==> config.mk <==
export PLATFORM = ihp-sg13g2
export DESIGN_NAME = req_encoder
export DESIGN_NICKNAME = d
export VERILOG_FILES = /design/src/rtl/req_encoder_pkg.sv /design/src/rtl/pri_enc8.sv /design/src/rtl/req_encoder.sv
export SDC_FILE = /design/constraint.sdc
export NUM_CORES = 1
export LEC_CHECK = 0
export ABC_AREA = 1
export BUFFER_PORTS_ARGS = -buffer_cell sg13g2_buf_2
export CAP_MARGIN = 20
export CORE_MARGIN = 24
export CORE_UTILIZATION = 50
export DETAILED_ROUTE_END_ITERATION = 10
export PLACE_DENSITY = 0.7
export SYNTH_ARGS = -nofsm -noshare
export SYNTH_HDL_FRONTEND = slang
export SYNTH_HIERARCHICAL = 1
export SYNTH_SLANG_ARGS = --single-unit
==> constraint.sdc <==
create_clock -name clk -period 3.8 [get_ports clk]
set_input_delay 0.19 -clock clk [delete_from_list [all_inputs] [get_ports clk]]
set_output_delay 0.19 -clock clk [all_outputs]
set_load 0.005 [all_outputs]
==> src/rtl/req_encoder_pkg.sv <==
// Shared types and sizes for the req_encoder block (8-to-3 sequential event encoder).
package req_encoder_pkg;

  localparam int N      = 8;
  localparam int CODE_W = $clog2(N);

  typedef logic [N-1:0]      req_vec_t;
  typedef logic [CODE_W-1:0] code_t;

endpackage

==> src/rtl/pri_enc8.sv <==
// Combinational wrapping priority encoder: first set bit of vec_i at or after start_i.
module pri_enc8
  import req_encoder_pkg::*;
(
  input  logic [N-1:0]      vec_i,
  input  logic [CODE_W-1:0] start_i,
  output logic [CODE_W-1:0] idx_o,
  output logic              any_o
);

  code_t pos;

  // Scan from the farthest offset back to start_i so the nearest set bit is written last.
  always_comb begin
    idx_o = '0;
    pos   = '0;
    for (int i = N - 1; i >= 0; i--) begin
      pos = start_i + code_t'(i);
      if (vec_i[pos]) begin
        idx_o = pos;
      end
    end
  end

  assign any_o = |vec_i;

endmodule

==> src/rtl/req_encoder.sv <==
// Captures request bits into a pending set and hands them out one index per valid/ready transfer.
// Define RR_PRIORITY_EN for round-robin selection; otherwise the lowest pending index wins.
module req_encoder
  import req_encoder_pkg::*;
(
  input  logic              clk,
  input  logic              rst_n,
  input  logic              en,
  input  logic [N-1:0]      req,
  input  logic              out_ready,
  output logic [CODE_W-1:0] code,
  output logic              valid,
  output logic              overflow
);

  req_vec_t pending_q, pending_d;
  req_vec_t set_vec, grant_vec;
  code_t    code_q, code_d;
  logic     valid_q, valid_d;
  logic     overflow_q, overflow_d;
  code_t    sel, start;
  logic     any, load;

`ifdef RR_PRIORITY_EN
  code_t rr_ptr_q, rr_ptr_d;

  // The search begins one past the last granted line; the 3-bit add wraps 7 to 0.
  assign start = rr_ptr_q + code_t'(1);
`else
  assign start = '0;
`endif

  pri_enc8 u_pri_enc8 (
    .vec_i   (pending_q),
    .start_i (start),
    .idx_o   (sel),
    .any_o   (any)
  );

  always_comb begin
    set_vec    = en ? req : '0;
    load       = (!valid_q || out_ready) && any;
    grant_vec  = load ? (req_vec_t'(1) << sel) : '0;
    // A bit set again while still pending is lost; a bit granted this cycle may be re-armed.
    pending_d  = (pending_q & ~grant_vec) | set_vec;
    overflow_d = |(set_vec & pending_q & ~grant_vec);
    code_d     = code_q;
    valid_d    = valid_q;
    if (load) begin
      code_d  = sel;
      valid_d = 1'b1;
    end else if (out_ready) begin
      valid_d = 1'b0;
    end
  end

`ifdef RR_PRIORITY_EN
  always_comb begin
    rr_ptr_d = rr_ptr_q;
    if (load) begin
      rr_ptr_d = sel;
    end
  end

  always_ff @(posedge clk or negedge rst_n) begin
    if (!rst_n) begin
      rr_ptr_q <= code_t'(N - 1);
    end else begin
      rr_ptr_q <= rr_ptr_d;
    end
  end
`endif

  always_ff @(posedge clk or negedge rst_n) begin
    if (!rst_n) begin
      pending_q  <= '0;
      code_q     <= '0;
      valid_q    <= 1'b0;
      overflow_q <= 1'b0;
    end else begin
      pending_q  <= pending_d;
      code_q     <= code_d;
      valid_q    <= valid_d;
      overflow_q <= overflow_d;
    end
  end

  assign code     = code_q;
  assign valid    = valid_q;
  assign overflow = overflow_q;

endmodule
# [Word-level counts from Yosys, hierarchy flattened]
# Index checks and enable logic that the tools add are counted.
[classes] n_lt_le_gt_ge=0 shift=1 n_mul=0 n_eq_ne=0 mux=12 add_sub_neg=0 div=0 reduce_logical=6 bitwise=5
[ops] cell="$and 8x8->8" n=3
[ops] cell="$mux 3" n=8
[ops] cell="$mux 8" n=2
[ops] cell="$reduce_or 8->1" n=2
[ops] cell="$not 8->8" n=1
[ops] cell="$or 8x8->8" n=1
[ops] cell="$shl 1x3->8 const A" n=1
[ops] cell="$mux 1" n=2
[ops] cell="$reduce_bool 2->1" n=1
[ops] cell="$logic_and 1x1->1" n=1
[ops] cell="$logic_not 1->1" n=1
[ops] cell="$logic_or 1x1->1" n=1
[word_totals] ram_bits=0 mem_bits_ro=0 reg_bits=13 n_memories=0 out_inout_bits=5 latch_bits=0 word_cells=28 in_bits=12

# [Depth between registers and ports, before layout]
# Gate-level depths: netlist of run 1.
[logic_depth] depth_word=13 depth_mapped=25 depth_no_buf=24

# [Hierarchy]
# Netlist of run 1, hierarchy kept.
[by_module_without_submodules] module="req_encoder" n_inst=1 area_each_um2=1259.2 cells_each=86 seq_area_each_um2=636.9
[by_module_without_submodules] module="pri_enc8" n_inst=1 area_each_um2=1253.8 cells_each=140 seq_area_each_um2=0.0

# [Least setup slack after synthesis of run 1]
# Ideal clock, no wire load.
[synth_path] kind="register to register" from="register pending_q[5]" to="register overflow_q (netlist: overflow)" slack_ns=2.372 path_stages_with_launch=24 required_ns=3.680 n_path_buf=0 arrival_ns=1.308 period_less_slack_ns=1.428 setup_ns=0.120 cell_sequence="dfrbpq_1 > inv_1 > nand2_1 > nand2_1 > nand2_1 > nand3_1 > nand2_2 > nor2_2 > nand2_1 > nand2_1 > nand2_1 > nand2_2 > nand2_2 > nand2_2 > nand2_2 > nand2_2 > inv_1 > nand2_1 > nor2_1 > nand2_1 > nand3_1 > nand2_1 > nor2_1 > nand2_1"
[synth_via] elab_chain_len=11 word_cells_on_any_way=14 classes_between="shift: 1; mux: 7; bitwise: 3; reduce/logical: 3"
[synth_lines] element="start: declaration" line_no="req_encoder.sv:16" source="req_vec_t pending_q, pending_d;"
[synth_lines] element="start signal: assignment" line_no="req_encoder.sv:81" source="pending_q <= pending_d;"
[synth_lines] element="$mux 3 (6 in series)" line_no="pri_enc8.sv:19" source="if (vec_i[pos]) begin"
[synth_lines] element="via sel[1]" line_no="req_encoder.sv:21" source="code_t sel, start;"
[synth_lines] element="$shl 1x3->8" line_no="req_encoder.sv:43" source="grant_vec = load ? (req_vec_t'(1) << sel) : '0;"
[synth_lines] element="$mux 8" line_no="req_encoder.sv:43"
[synth_lines] element="$not 8->8" line_no="req_encoder.sv:46" source="overflow_d = |(set_vec & pending_q & ~grant_vec);"
[synth_lines] element="$and 8x8->8" line_no="req_encoder.sv:46"
[synth_lines] element="$reduce_or 8->1" line_no="req_encoder.sv:46"
[synth_lines] element="via overflow_d" line_no="req_encoder.sv:20" source="logic overflow_q, overflow_d;"
[synth_lines] element="end signal: assignment" line_no="req_encoder.sv:84" source="overflow_q <= overflow_d;"
[synth_lines] element="end: declaration" line_no="req_encoder.sv:20"
# The timed path passes the listed nets, and every way through them passes these cells.
# A chain may end at the register's enable or synchronous reset.

# [Worst setup path after layout of run 1]
[layout_path] from="register pending_q[2]" to="register overflow_q (netlist: overflow)"
[layout_via] elab_chain_len=8 word_cells_on_any_way=11 classes_between="shift: 1; mux: 4; bitwise: 3; reduce/logical: 3"
[layout_lines] element="$mux 3 (3 in series)" line_no="pri_enc8.sv:19"
[layout_lines] element="via sel[2]" line_no="req_encoder.sv:21"
[layout_lines] element="$shl 1x3->8" line_no="req_encoder.sv:43"
[layout_lines] element="$mux 8" line_no="req_encoder.sv:43"
[layout_lines] element="$not 8->8" line_no="req_encoder.sv:46"
[layout_lines] element="$and 8x8->8" line_no="req_encoder.sv:46"
[layout_lines] element="$reduce_or 8->1" line_no="req_encoder.sv:46"
[layout_lines] element="via overflow_d" line_no="req_encoder.sv:20"
# The timed path passes the listed nets, and every way through them passes these cells.

==> run summary, run 1 <==
The flow ran to the end, and the final reports show no timing, DRC or antenna violations. The run gives 52.3% as the initial core utilization. From synthesis to final layout, the design area changed by 6.28%.

Number of nets with antenna violations after routing: 0. The tools report the overall fraction of global-route tracks in use as 4.59%. After the last flow step, the layout net total stands at 266. The critical path is of the flip-flop to flip-flop type. No sink is reached through more buffers than the 2 on the longest clock path.

Across the run, the number of max-cap violations was 0. The die covers 14100 µm². The tree is rooted in a buf_4.

The worst hold path terminates at pending_q[4]$_DFF_PN0_. The first detailed-routing pass took 4 iterations. The cell depth of the worst min-delay path works out to 3.

For this run, the register share of the synthesized area comes to 25.3%. The normalized max-slew margin is 90.8%. TritonCTS built the clock tree. Setup repair after global routing left no endpoint under its margin. The run gives 0.17 ns as the source-to-sink clock delay at the later pin of the worst-skew pair. For the number of fillers in the final layout, the log shows 314. At the worst endpoint, the arrival time is 1.78 ns.

The worst-case IR drop observed on VDD is 3.03 mV. The data required time at the worst endpoint is 3.86 ns. The first-pass GRT wire length came out at 7.60 mm.

Measured along the x axis, the die boundary spans 119 µm. The aggregate global routing overflow was 0. The logic depth of the worst register-to-register path is 17, and the final count of hold timing violations is 0. The cell row count was 18. The tools report the post-cts resize count as 0. After layout, the minimum clock period comes to 1.72 ns. The cell count after synthesis came out at 226. Clock-pin slew was measured on the worst setup and hold paths at 0.05 ns. The number of antenna cells inserted came out at 0. Yosys attributes the largest share of cell area to dfrbpq_1 (25%), nand2_1 (20%), nand3_1 (9.7%). Transition time of the tightest slew-check pin: 0.231 ns. Number of buffer cells added on primary ports: 16. The worst register-to-register path has a setup slack of 2.08 ns. After clock tree synthesis, the flow added hold-fix buffers numbering 0.

The analysis attributes to net switching a power of 0.149 mW. In this design, the stage delay of the slowest critical-path cell is 0.24 ns. In this run the static leakage power is 137 nW. The synthesized netlist occupies a cell area of 2510 µm².

The final setup violation count is 0. In this run the critical register-to-register path is captured at overflow$_DFF_PN0_. The tools report the aggregate negative setup slack as 0 ns. After synthesis, the largest area contributor takes up 25.3% of total cell area. For the maximum number of pins on one net before global-route repair, the log shows 16. The placed standard-cell area was 2620 µm²; the combinational cell fraction of total power was 37.1%.

The run gives 581 MHz as the timing-limited maximum frequency. The total power density per cell area is 171 nW/µm². Summed over all nets, the half-perimeter wirelength after detailed placement is 3.78 mm. For the number of max-fanout violations in the final report, the log shows 0. The signal on the critical path passes through nand2_1 > nand3_1 > and3_1 > nor2_1 > inv_1 > nor2b_1 > nand2_1 > nand2_1 > nand2_1 > nand2b_1 > inv_1 > nor2_1 > nand2_2 > nand3_1 > nand2_1 > nor2_1 > nand2_1. The average cell area after synthesis was 11.1 µm². Most common cell type on the critical path: nand2_1. The die is 119 µm tall.

The post-CTS setup buffer count is 0. In this run, CTS created clock tree buffers numbering 3. The worst setup path is launched from a flip-flop. In this run the worst path has a maximum fanout of 5.

The logs give 0 for the count of pins over their slew limit and 0.307 mW for the total internal power. After detailed routing, the number of remaining DRC violations is 0. The cell with the largest stage delay on the worst path was dfrbpq_1. Switching power as a share of total power: 32.6%. The startpoint of the worst register-to-register path is pending_q[2]$_DFF_PN0_. The run gives 12.9% as the clock network fraction of design power.

The path class of the tightest hold or removal check is input pin to flip-flop. The run gives 1 as the H-tree level count. At the end of routability-driven placement, the weighted congestion stood at 0.484. The worst hold path begins at req[4]. During I/O placement, the number of pins put on the boundary was 17. In the routed layout, each cell is associated on average with a via count of 5.32.

The area of all placed cells without fillers was 2670 µm²; the number of clock sinks seen by CTS was 13. The worst-case clock skew is 0.00399 ns, and the number of synthesized register bits is 13. During synthesis, Yosys emitted a total of 4 warnings.

The fraction of final layout cells sized beyond drive strength 1 came out at 18.6%. After synthesis, the netlist uses 24 different library cells. The biggest area contributor in the post-synthesis netlist is dfrbpq_1. Of the total power, registers draw 50.0%. The tools report the number of antenna violations at the first check in global routing as 0.

Summed over all layers, the routed wires come to 4.46 mm. Dividing the final minimum period by the clock period gives 45.3%. After floorplanning, the core was sized to cover 4800 µm².

The worst setup path is captured at a flip-flop. The number of DRC violations after detailed-routing iteration 0 came out at 130. For this block, the via count after detailed routing is 1347. The number of global-route vias before repair is 1373. The average routed wire per standard cell was 17.6 µm. The number of well-tap cells placed is 0.
==> critical path, delay by kind of cell, from the launching register on <==
kind | cells | cell delay, ns
AND/OR/NAND/NOR | 15 | 1.18
buffers and inverters | 2 | 0.19
flip-flops | 1 | 0.24
==> cells in the final DEF (no fill, tap or decap), types with 2 or more instances in the layout <==
master    synthesis  routed
nand2b_1          3       3
nor2b_1           2       2
nand2_1          70      70
and3_1            4       4
buf_4             0       3
nor2_1           20      20
nor2_2            8       8
tielo             1       9
inv_2             4       4
buf_2             0      16
buf_1             0       3
xnor2_1           5       5
o21ai_1           2       2
inv_1            25      26
nor3_1            3       3
nand3_1          27      27
a21oi_1           9       9
nand2_2          13      13
dfrbpq_1         13      13
a21o_1            8       8
==> cells by family (layout without fill, tap and decap cells) <==
group                     after synthesis  count (layout)  synth area share (%)
AOI/OAI and AO/OA                      20              20                  8.59
DFF                                    13              13                  25.3
and+or+nand+nor                       152             152                  50.7
other                                   1               9                 0.289
buffers and inverters                  34              53                  11.6
xor gates and xnor gates                6               6                  3.47
==> registers in the layout, summed over array words and instances, names as in the netlist <==
signal / count
overflow: 1
pending_q: 8
code: 3
valid: 1
==> synthesized netlist by cell type (all sizes together) <==
library cell	number
a21o	8
tielo	1
a21oi	10
o21ai	2
nor3	3
nand2	83
nand2b	3
buf	4
xor2	1
nand3	27
nor2	28
nor4	1
xnor2	5
and3	4
nor2b	3
dfrbpq	13
inv	30
==> cell type report <==
type,instances,area [µm²],share of cell area (%)
Multi-Input combinational cell,178,1580,59.0
Sequential cell,13,637,23.8
Clock buffer,3,43.5,1.63
Timing Repair Buffer,19,167,6.25
Inverter,30,176,6.59
Clock inverter,1,5.44,0.204
Tie cell,9,65.3,2.45
==> power groups by stage <==
stage,Clock [mW],Sequential [mW],Combinational (mW)
3_5_place_dp,0,0.230,0.163
4_1_cts,0.0593,0.228,0.164
3_3_place_gp,0,0.230,0.162
6_report,0.0586,0.228,0.169
5_1_grt,0.0641,0.232,0.194
2_1_floorplan,0,0.225,0.135
==> worst max path at each step <==
stage | to | depth (start not counted) | slack [ns] | from
after CTS | overflow$_DFF_PN0_ | 17 | 2.05 | pending_q[2]$_DFF_PN0_
after global routing | overflow$_DFF_PN0_ | 17 | 1.83 | pending_q[2]$_DFF_PN0_
after floorplan | overflow$_DFF_PN0_ | 23 | 2.37 | pending_q[5]$_DFF_PN0_
after global placement | overflow$_DFF_PN0_ | 17 | 2.08 | pending_q[2]$_DFF_PN0_
final | overflow$_DFF_PN0_ | 17 | 2.08 | pending_q[2]$_DFF_PN0_
after detailed placement | overflow$_DFF_PN0_ | 17 | 2.07 | pending_q[2]$_DFF_PN0_
==> per-layer routing <==
metal | part of all wire [%] | wire (µm) | GRT usage, %
Metal4 | 0.58 | 26 | 0
Metal2 | 59 | 2630 | 12.2
Metal3 | 41 | 1810 | 6.79
Metal5 | 0 | 0 | 0
==> metrics by stage <==
stage | hold WS [ns] | total power, mW | util, % | worst slack (ns) | cells
2_1_floorplan | 0.287 | 0.359 | - | 2.37 | 234
5_1_grt | 0.197 | 0.490 | 55.6 | 1.83 | 253
3_3_place_gp | 0.294 | 0.392 | 54.6 | 2.08 | 249
3_5_place_dp | 0.296 | 0.394 | 54.6 | 2.07 | 249
6_report | 0.195 | 0.456 | 55.6 | 2.08 | 253
4_1_cts | 0.193 | 0.451 | 55.6 | 2.05 | 253
Note: power is estimated with default switching activity, not from simulation.
==> run 2, diff against run 1 <==
--- a/config.mk
+++ b/config.mk
@@ -5,7 +5,7 @@
 export SDC_FILE = /design/constraint.sdc
 export NUM_CORES = 1
 export LEC_CHECK = 0
-export ABC_AREA = 1
+export ABC_AREA = 0
 export BUFFER_PORTS_ARGS = -buffer_cell sg13g2_buf_2
 export CAP_MARGIN = 20
 export CORE_MARGIN = 24
==> constraint.sdc (replaced) <==
create_clock -name clk -period 1.7 [get_ports clk]
set_input_delay 0.085 -clock clk [delete_from_list [all_inputs] [get_ports clk]]
set_output_delay 0.085 -clock clk [all_outputs]
set_load 0.005 [all_outputs]
==> run summary, run 2 <==
Dividing the detail-routed wire length by the instance count gives 23.2 µm. Critical path endpoint category: a flip-flop. The average cell area after synthesis came out at 15.3 µm². After global routing the overflow that remains totals 0. By count the netlist is led by and2_1 (17), dfrbpq_1 (13), nand2_1 (13). The congestion estimate from routability-driven global placement came to 0.502. Synthesis inferred 13 register bits.

The floorplan step set the die height to 117 µm. The finished layout holds 207 standard cells, fillers aside. The final HPWL from detailed placement is 3.77 mm, and the number of DRC violations after detailed-routing iteration 0 is 81. The initial utilization of the core area, before any placement, comes to 54.1%.

The logs give 0 for the final count of hold timing violations and 1 for the final setup violation count. The combined buffer and inverter count along the critical path is 0, and the number of nets with antenna violations after routing is 0. Between clock sinks in the finished design, the worst skew comes to 0.000467 ns. The longest clock path from root to sink contains 2 buffers. Entering global routing, the biggest net connects 20 pins.

At the pin with the least slew margin, the transition time is 0.223 ns. For this block, the via count after detailed routing is 1355. For the worst-skew pair, the clock arrives at the later sink with an insertion delay of 0.18 ns. The synthesized design spends more area on one cell type than any other, namely dfrbpq_1. The number of instances in the synthesized netlist was 157; the total instance count after detailed placement was 194.

The number of global-route vias before repair is 1329. The signal on the critical path passes through mux4_1 > nor2b_2 > a21oi_2 > nand2_1 > o21ai_1 > a21oi_2 > nor2_2 > nand3b_1 > nand3b_1 > a22oi_1 > nand4_1. The area growth from synthesis to layout is 15.3%. For the leakage power summed over all cells, the log shows 118 nW. The min-delay analysis places its worst path in the category input pin to flip-flop. The largest stage delay on the critical path works out to 0.22 ns. STA classifies the critical path startpoint as a flip-flop. For the timing-limited maximum frequency, the log shows 563 MHz. In the synthesized netlist the dominant register cell turns out to be dfrbpq_1.

The first-pass GRT wire length came out at 7.73 mm. The register with the most flip-flops in the layout has 8 of them. The most common library cell in the layout ignoring fill and taps is buf_1. The netlist uses 35 different library cells. For the final critical-path setup slack, the log shows -0.0767 ns.

The kind of critical path is flip-flop to flip-flop. The tree is rooted in a buf_2. The register with the most flip-flops was pending_q.

Category of cells accounting for the largest share of critical-path delay: simple AND/OR/NAND/NOR gates. In the post-synthesis netlist, the biggest area contributors are dfrbpq_1 (27%), mux4_1 (13%), and2_1 (6.4%). Hold repair after CTS inserted 0 buffers. Measured against its own limit, the worst slew margin works out to 91.1%. The number of remaining DRC errors was 0; the fraction of final layout cells sized beyond drive strength 1 was 16.9%.

Global routing used 4.75% of the available tracks. The proportion of netlist area held by the largest area contributor is 26.5%, and the total of max-cap violations is 0. After floorplanning, the core was sized to cover 4440 µm². After clock tree synthesis, the clock-pin slew on the worst setup and hold paths is 0.07 ns.

Sequential cells were found to cover 26.5% of the synthesized design area. The first TritonRoute pass finished after 4 iterations. Counting the buffers created by CTS gives 3.

The largest individual stage delay along the critical path comes from the cell mux4_1. For the number of fillers in the final layout, the log shows 243. Wires add up to 4.79 mm.

The via count normalized by instance count came out at 6.55. The number of antenna diodes in the final layout is 0. The aggregate negative setup slack was -0.0767 ns. The final-layout worst hold slack is 0.106 ns, and the cell area after synthesis is 2400 µm². Dividing total power by cell area gives a power density of 415 nW/µm². In the layout the commonest cells are buf_1 (24), buf_2 (20), and2_1 (17). The number of buffer cells added on primary ports came out at 16.

The number of well-tap cells placed was 0. Setup repair after global routing could not meet its margin everywhere. The number of warnings printed during yosys synthesis is 4.

The run finished, with violations left. In the final design database the tool counted 220 nets. The checks that failed: negative setup slack. The critical path arrival is 1.83 ns. The die covers 13800 µm².

Across the VDD grid, the largest voltage drop is 3.88 mV. Once layout is complete, the utilization of the core stands at 62.4%. The tools report the number of max-fanout violations in the final report as 0. The smallest clock period supported by the final layout is computed as 1.78 ns. The die is 117 µm wide. The data required time at the worst endpoint was 1.75 ns; the worst reg-to-reg setup slack was -0.08 ns. For the H-tree level count, the log shows 1.

During I/O placement, the number of pins put on the boundary was 17. In the finished design, the share of the clock period the worst path needs comes to 105%. TritonCTS built the clock tree. The number of antenna violations at the first check in global routing came out at 0. After floorplanning, the core was divided into 17 placement rows.

Cell with the most instances after synthesis: and2_1. The maximum net fanout on the critical path came out at 4. Before CTS, the worst setup slack after placement is -0.0515 ns.

The clock net in this run drives a total of 13 sinks. The run gives 0 as the count of pins over their slew limit.
-- run 2: metal layers --
metal | vias to the layer above | routed length (µm) | share of wire (%) | global-route usage [%]
Metal3 | 47 | 2020 | 42 | 7.35
Metal2 | 616 | 2620 | 55 | 12.2
Metal4 | 0 | 154 | 3.2 | 0
Metal5 | - | 0 | 0 | 0
Metal1 | 692 | - | - | -
-- run 2: per-stage QoR --
| step | power [mW] | area (µm²) |
|---|---|---|
| 2_1_floorplan | 0.871 | 2470 |
| 3_3_place_gp | 0.996 | 2640 |
| 3_5_place_dp | 1.00 | 2640 |
| 4_1_cts | 1.11 | 2700 |
| 5_1_grt | 1.22 | 2770 |
| 6_report | 1.15 | 2770 |
-- run 2: kinds of logic (layout without fill, tap and decap cells) --
| kind of cell | after synthesis | count (layout) | synth area share, % |
|---|---|---|---|
| AND/OR/NAND/NOR | 76 | 76 | 30.4 |
| AO/OA/AOI/OAI | 38 | 38 | 17.1 |
| multiplexers | 15 | 15 | 18.0 |
| flip-flops | 13 | 13 | 26.5 |
| buffers and inverters | 10 | 50 | 5.29 |
| XOR/XNOR | 4 | 4 | 2.42 |
| other | 1 | 11 | 0.302 |
-- run 2: layout make-up --
class | instances | area, µm² | area share (%)
repair buffers | 41 | 328 | 11.9
tie cells | 11 | 79.8 | 2.88
flip-flops and latches | 13 | 637 | 23.0
clock inverters | 1 | 5.44 | 0.196
inverters | 5 | 29.0 | 1.05
multi-input cells | 133 | 1660 | 60.1
clock buffers | 3 | 27.2 | 0.982
-- run 2: repair_timing --
| action | 4_1_cts | 5_1_grt |
|---|---|---|
| resized for setup | 3 | 6 |
| pin swaps | 1 | 14 |
| setup buffers | 3 | 7 |
| endpoints found under the setup margin | 1 | 7 |
-- run 2: power breakdown --
group / total [mW] / internal (mW) / switching [mW]
sequential: 0.504 / 0.483 / 0.0214
combinational: 0.543 / 0.255 / 0.288
clock: 0.102 / 0.0373 / 0.0644
total: 1.15 / 0.775 / 0.374
-- run 2: final timing paths --
kind / start / to / cells past startpoint
setup / recovery: pending_q[2]$_DFF_PN0_ / overflow$_DFF_PN0_ / 11
hold / removal: req[2] / pending_q[2]$_DFF_PN0_ / 3
setup reg to reg: pending_q[2]$_DFF_PN0_ / overflow$_DFF_PN0_ / 11
hold reg to reg: code[1]$_DFFE_PN0P_ / code[1]$_DFFE_PN0P_ / 2
max in group asynchronous: rst_n / pending_q[5]$_DFF_PN0_ / 2
min in group asynchronous: rst_n / code[1]$_DFFE_PN0P_ / 1
-- run 2: worst register-to-register path, delay by kind of cell (launching register included) --
kind | cells | stage delay (ns)
DFF | 1 | 0.20
and+or+nand+nor | 6 | 0.72
muxes | 1 | 0.22
AOI/OAI and AO/OA | 4 | 0.50
==> run 3, diff against run 2 <==
--- a/config.mk
+++ b/config.mk
@@ -8,11 +8,10 @@
 export ABC_AREA = 0
 export BUFFER_PORTS_ARGS = -buffer_cell sg13g2_buf_2
 export CAP_MARGIN = 20
-export CORE_MARGIN = 24
-export CORE_UTILIZATION = 50
+export CORE_AREA = 24 24 87 90
 export DETAILED_ROUTE_END_ITERATION = 10
-export PLACE_DENSITY = 0.7
+export DIE_AREA = 0 0 111 114
+export SETUP_SLACK_MARGIN = 0.05
 export SYNTH_ARGS = -nofsm -noshare
 export SYNTH_HDL_FRONTEND = slang
-export SYNTH_HIERARCHICAL = 1
 export SYNTH_SLANG_ARGS = --single-unit
==> run summary, run 3 <==
Global routing consumed, on the Metal2 layer, 7.75% of the routing resources. The run gives 0 as the number of antenna violations at the first check in global routing. The critical path arrival was 1.10 ns. For flop-to-flop paths, the worst setup slack is 0.65 ns. The multi-input combinational cells in the finished layout cover a total of 572 µm². Of the synthesized area, sequential elements account for 50.2%.

The final setup violation count came out at 0. By area the synthesized netlist is led by dfrbpq_1 (50%), o21ai_1 (7.2%), inv_1 (4.7%). For the maximum vdd drop, the log shows 2.95 mV. Number of well-tap cells placed: 0.

The tools report the Metal4 routing resource usage after global routing as 0%. In this run the clock root is driven by a buf_2. The number of nets with antenna violations after routing was 0.

Counting every net in the synthesized netlist gives 94. Counting cells, the worst reg-to-reg path comes to 6. The run finished with clean final reports. The area of all placed cells without fillers is 1450 µm².

The data required time at the worst endpoint was 1.75 ns. The flip-flop count of the largest register after layout is 8. The run gives 0 as the post-CTS setup buffer count.

Including well taps, the total number of placed cells is 99. Peak-usage layer in the global routing report: Metal2. Type of element launching the critical path: a flip-flop.

The number of global-route vias before repair is 616, and the timing-limited maximum frequency is 950 MHz. The library cell used most frequently in the layout, excluding fill and tap cells, is buf_2. Across the run, the number of max-cap violations was 0. The Metal3 global-route usage is 4.58%. The synthesis-to-finish area growth was 14.6%; the number of buffer cells added on primary ports was 16. The power after layout was 0.640 mW; the proportion of netlist area held by the largest area contributor was 50.2%.

After synthesis the netlist holds a flip-flop and latch count of 13. The number of distinct standard cells referenced by the synthesized netlist came out at 20. Detailed placement ended at an HPWL of 2.05 mm.

The classification of the worst-slack hold path was input pin to flip-flop. Entering global routing, the biggest net connects 9 pins. Number of CTS-inserted buffers: 3. Summed over all layers, the routed wires come to 2.49 mm. The number of hold-repair buffers added at the cts stage came out at 0. Of the available clock period, the critical path in the final layout requires 61.9%. The clock passes through at most 2 buffers.

Setup total negative slack on the finished layout was measured at 0 ns. After the first detailed-routing iteration, the DRC count stood at 83. The number of gates resized after CTS was 0.

The top flip-flop cell by instance count after synthesis was dfrbpq_1. The run gives 0 as the aggregate global routing overflow. In the post-synthesis netlist, the cell with the most instances is dfrbpq_1.

The tools report the critical path endpoint category as a flip-flop. In the final design database the tool counted 116 nets. The largest total area in the synthesized netlist belongs to dfrbpq_1. The finished layout holds 103 standard cells, fillers aside. The later pin in the worst-skew pair is clocked with a latency of 0.17 ns. In the layout the commonest cells are buf_2 (19), dfrbpq_1 (13), inv_1 (12). The H-tree level count is 1, and the cell area after synthesis is 1270 µm².

The horizontal extent of the die was 111 µm. pending_q holds more flip-flops than any other register. The maximum net fanout on the critical path works out to 4. The clock drives 13 sinks. TritonCTS built the clock tree.

For this configuration, the core starts out at a cell density of 33.3%. The critical path is of the flip-flop to flip-flop type. On the final layout, the worst clock skew is 0.0105 ns. Cell depth of the worst min-delay path: 3. Number of warnings printed during yosys synthesis: 1.

The via count normalized by instance count is 5.85, and the number of antenna cells inserted is 0. The first global-routing pass estimated 4.04 mm of wire. In this run the mean area of a mapped cell was 15.5 µm². For the leakage power summed over all cells, the log shows 151 nW. The count of pins over their slew limit was 0; the total power density per cell area was 441 nW/µm².

In the routed design, unresolved DRC markers number 0. The final critical path time including I/O delays and setup was 1.05 ns. The transition time of the tightest slew-check pin is 0.235 ns.

The routability congestion estimate from global placement was 0.494. After clock tree synthesis, the clock-pin slew on the worst setup and hold paths is 0.08 ns. The region available for standard cell placement spans 3800 µm².

The run gives 0 as the final count of hold timing violations. The run gives 0 as the number of max-fanout violations in the final report. Fraction of final layout cells sized beyond drive strength 1: 24.3%.

In this run the count of I/O pins placed on the die edge is 17. The die span in y is 114 µm, and the total via count in the routed design is 603. Overall fraction of global-route tracks in use: 2.97%.

After synthesis, the most frequently instantiated cells are dfrbpq_1 (13), inv_1 (11), o21ai_1 (10). Setup repair after global routing left no endpoint under its margin. The logs give 82 for the number of instances in the synthesized netlist and 16 for the cell row count. The average routed wire per standard cell is 24.1 µm, and the total die area is 12700 µm². Once placement finished, the instance area stood at 1420 µm².

First-pass iteration count of the detailed router: 4. The logs give 90.6% for the normalized max-slew margin and 257 for the number of fillers in the final layout. The total area of sequential cells is 637 µm².
## run 3: per-layer routing
metal | part of all wire, % | routed length, µm
Metal2 | 54 | 1350
Metal3 | 44 | 1090
Metal4 | 1.7 | 42
Metal5 | 0.16 | 4
## run 3: power by group
part           switching, mW  internal, mW  total [mW]
Sequential            0.0153         0.430       0.445
Clock                 0.0606        0.0373      0.0980
Combinational         0.0483        0.0492      0.0974
## run 3: cells by family after synthesis
kind of cell | after synthesis | synth area share, %
muxes | 3 | 4.58
and+or+nand+nor | 33 | 22.7
DFF | 13 | 50.2
AOI/OAI and AO/OA | 22 | 17.7
buffers and inverters | 11 | 4.72
## run 3: worst max-delay path, stage by stage, from the launching register on
cell      delay [ns]
dfrbpq_1        0.21
nand2b_1        0.09
a21o_2          0.17
o21ai_1         0.17
or2_1           0.13
a221oi_1        0.07
o21ai_1         0.10
## run 3: path summary, 6_finish.rpt
check,from,endpoint
setup / recovery,pending_q[6]$_DFF_PN0_,overflow$_DFF_PN0_
hold / removal,req[1],pending_q[1]$_DFF_PN0_
setup reg to reg,pending_q[6]$_DFF_PN0_,overflow$_DFF_PN0_
hold reg to reg,code[2]$_DFFE_PN0P_,code[2]$_DFFE_PN0P_
max in group asynchronous,rst_n,pending_q[0]$_DFF_PN0_
min in group asynchronous,rst_n,pending_q[5]$_DFF_PN0_
## run 3: area by class of cell
type | instances | share of cell area [%]
sequential | 13 | 43.8
multi-input combinational | 58 | 39.3
timing repair buffer | 17 | 10.5
inverter | 11 | 4.12
clock buffer | 3 | 1.87
clock inverter | 1 | 0.375
## run 3: stage by stage
stage | util (%) | hold WS (ns) | setup slack (ns)
final | 38.2 | 0.0771 | 0.647
after global routing | 38.2 | 0.0623 | 0.556
after CTS | 38.2 | 0.0709 | 0.641
after detailed placement | 37.4 | 0.269 | 0.641
after global placement | 37.4 | 0.265 | 0.644
after floorplan | - | 0.182 | 0.779
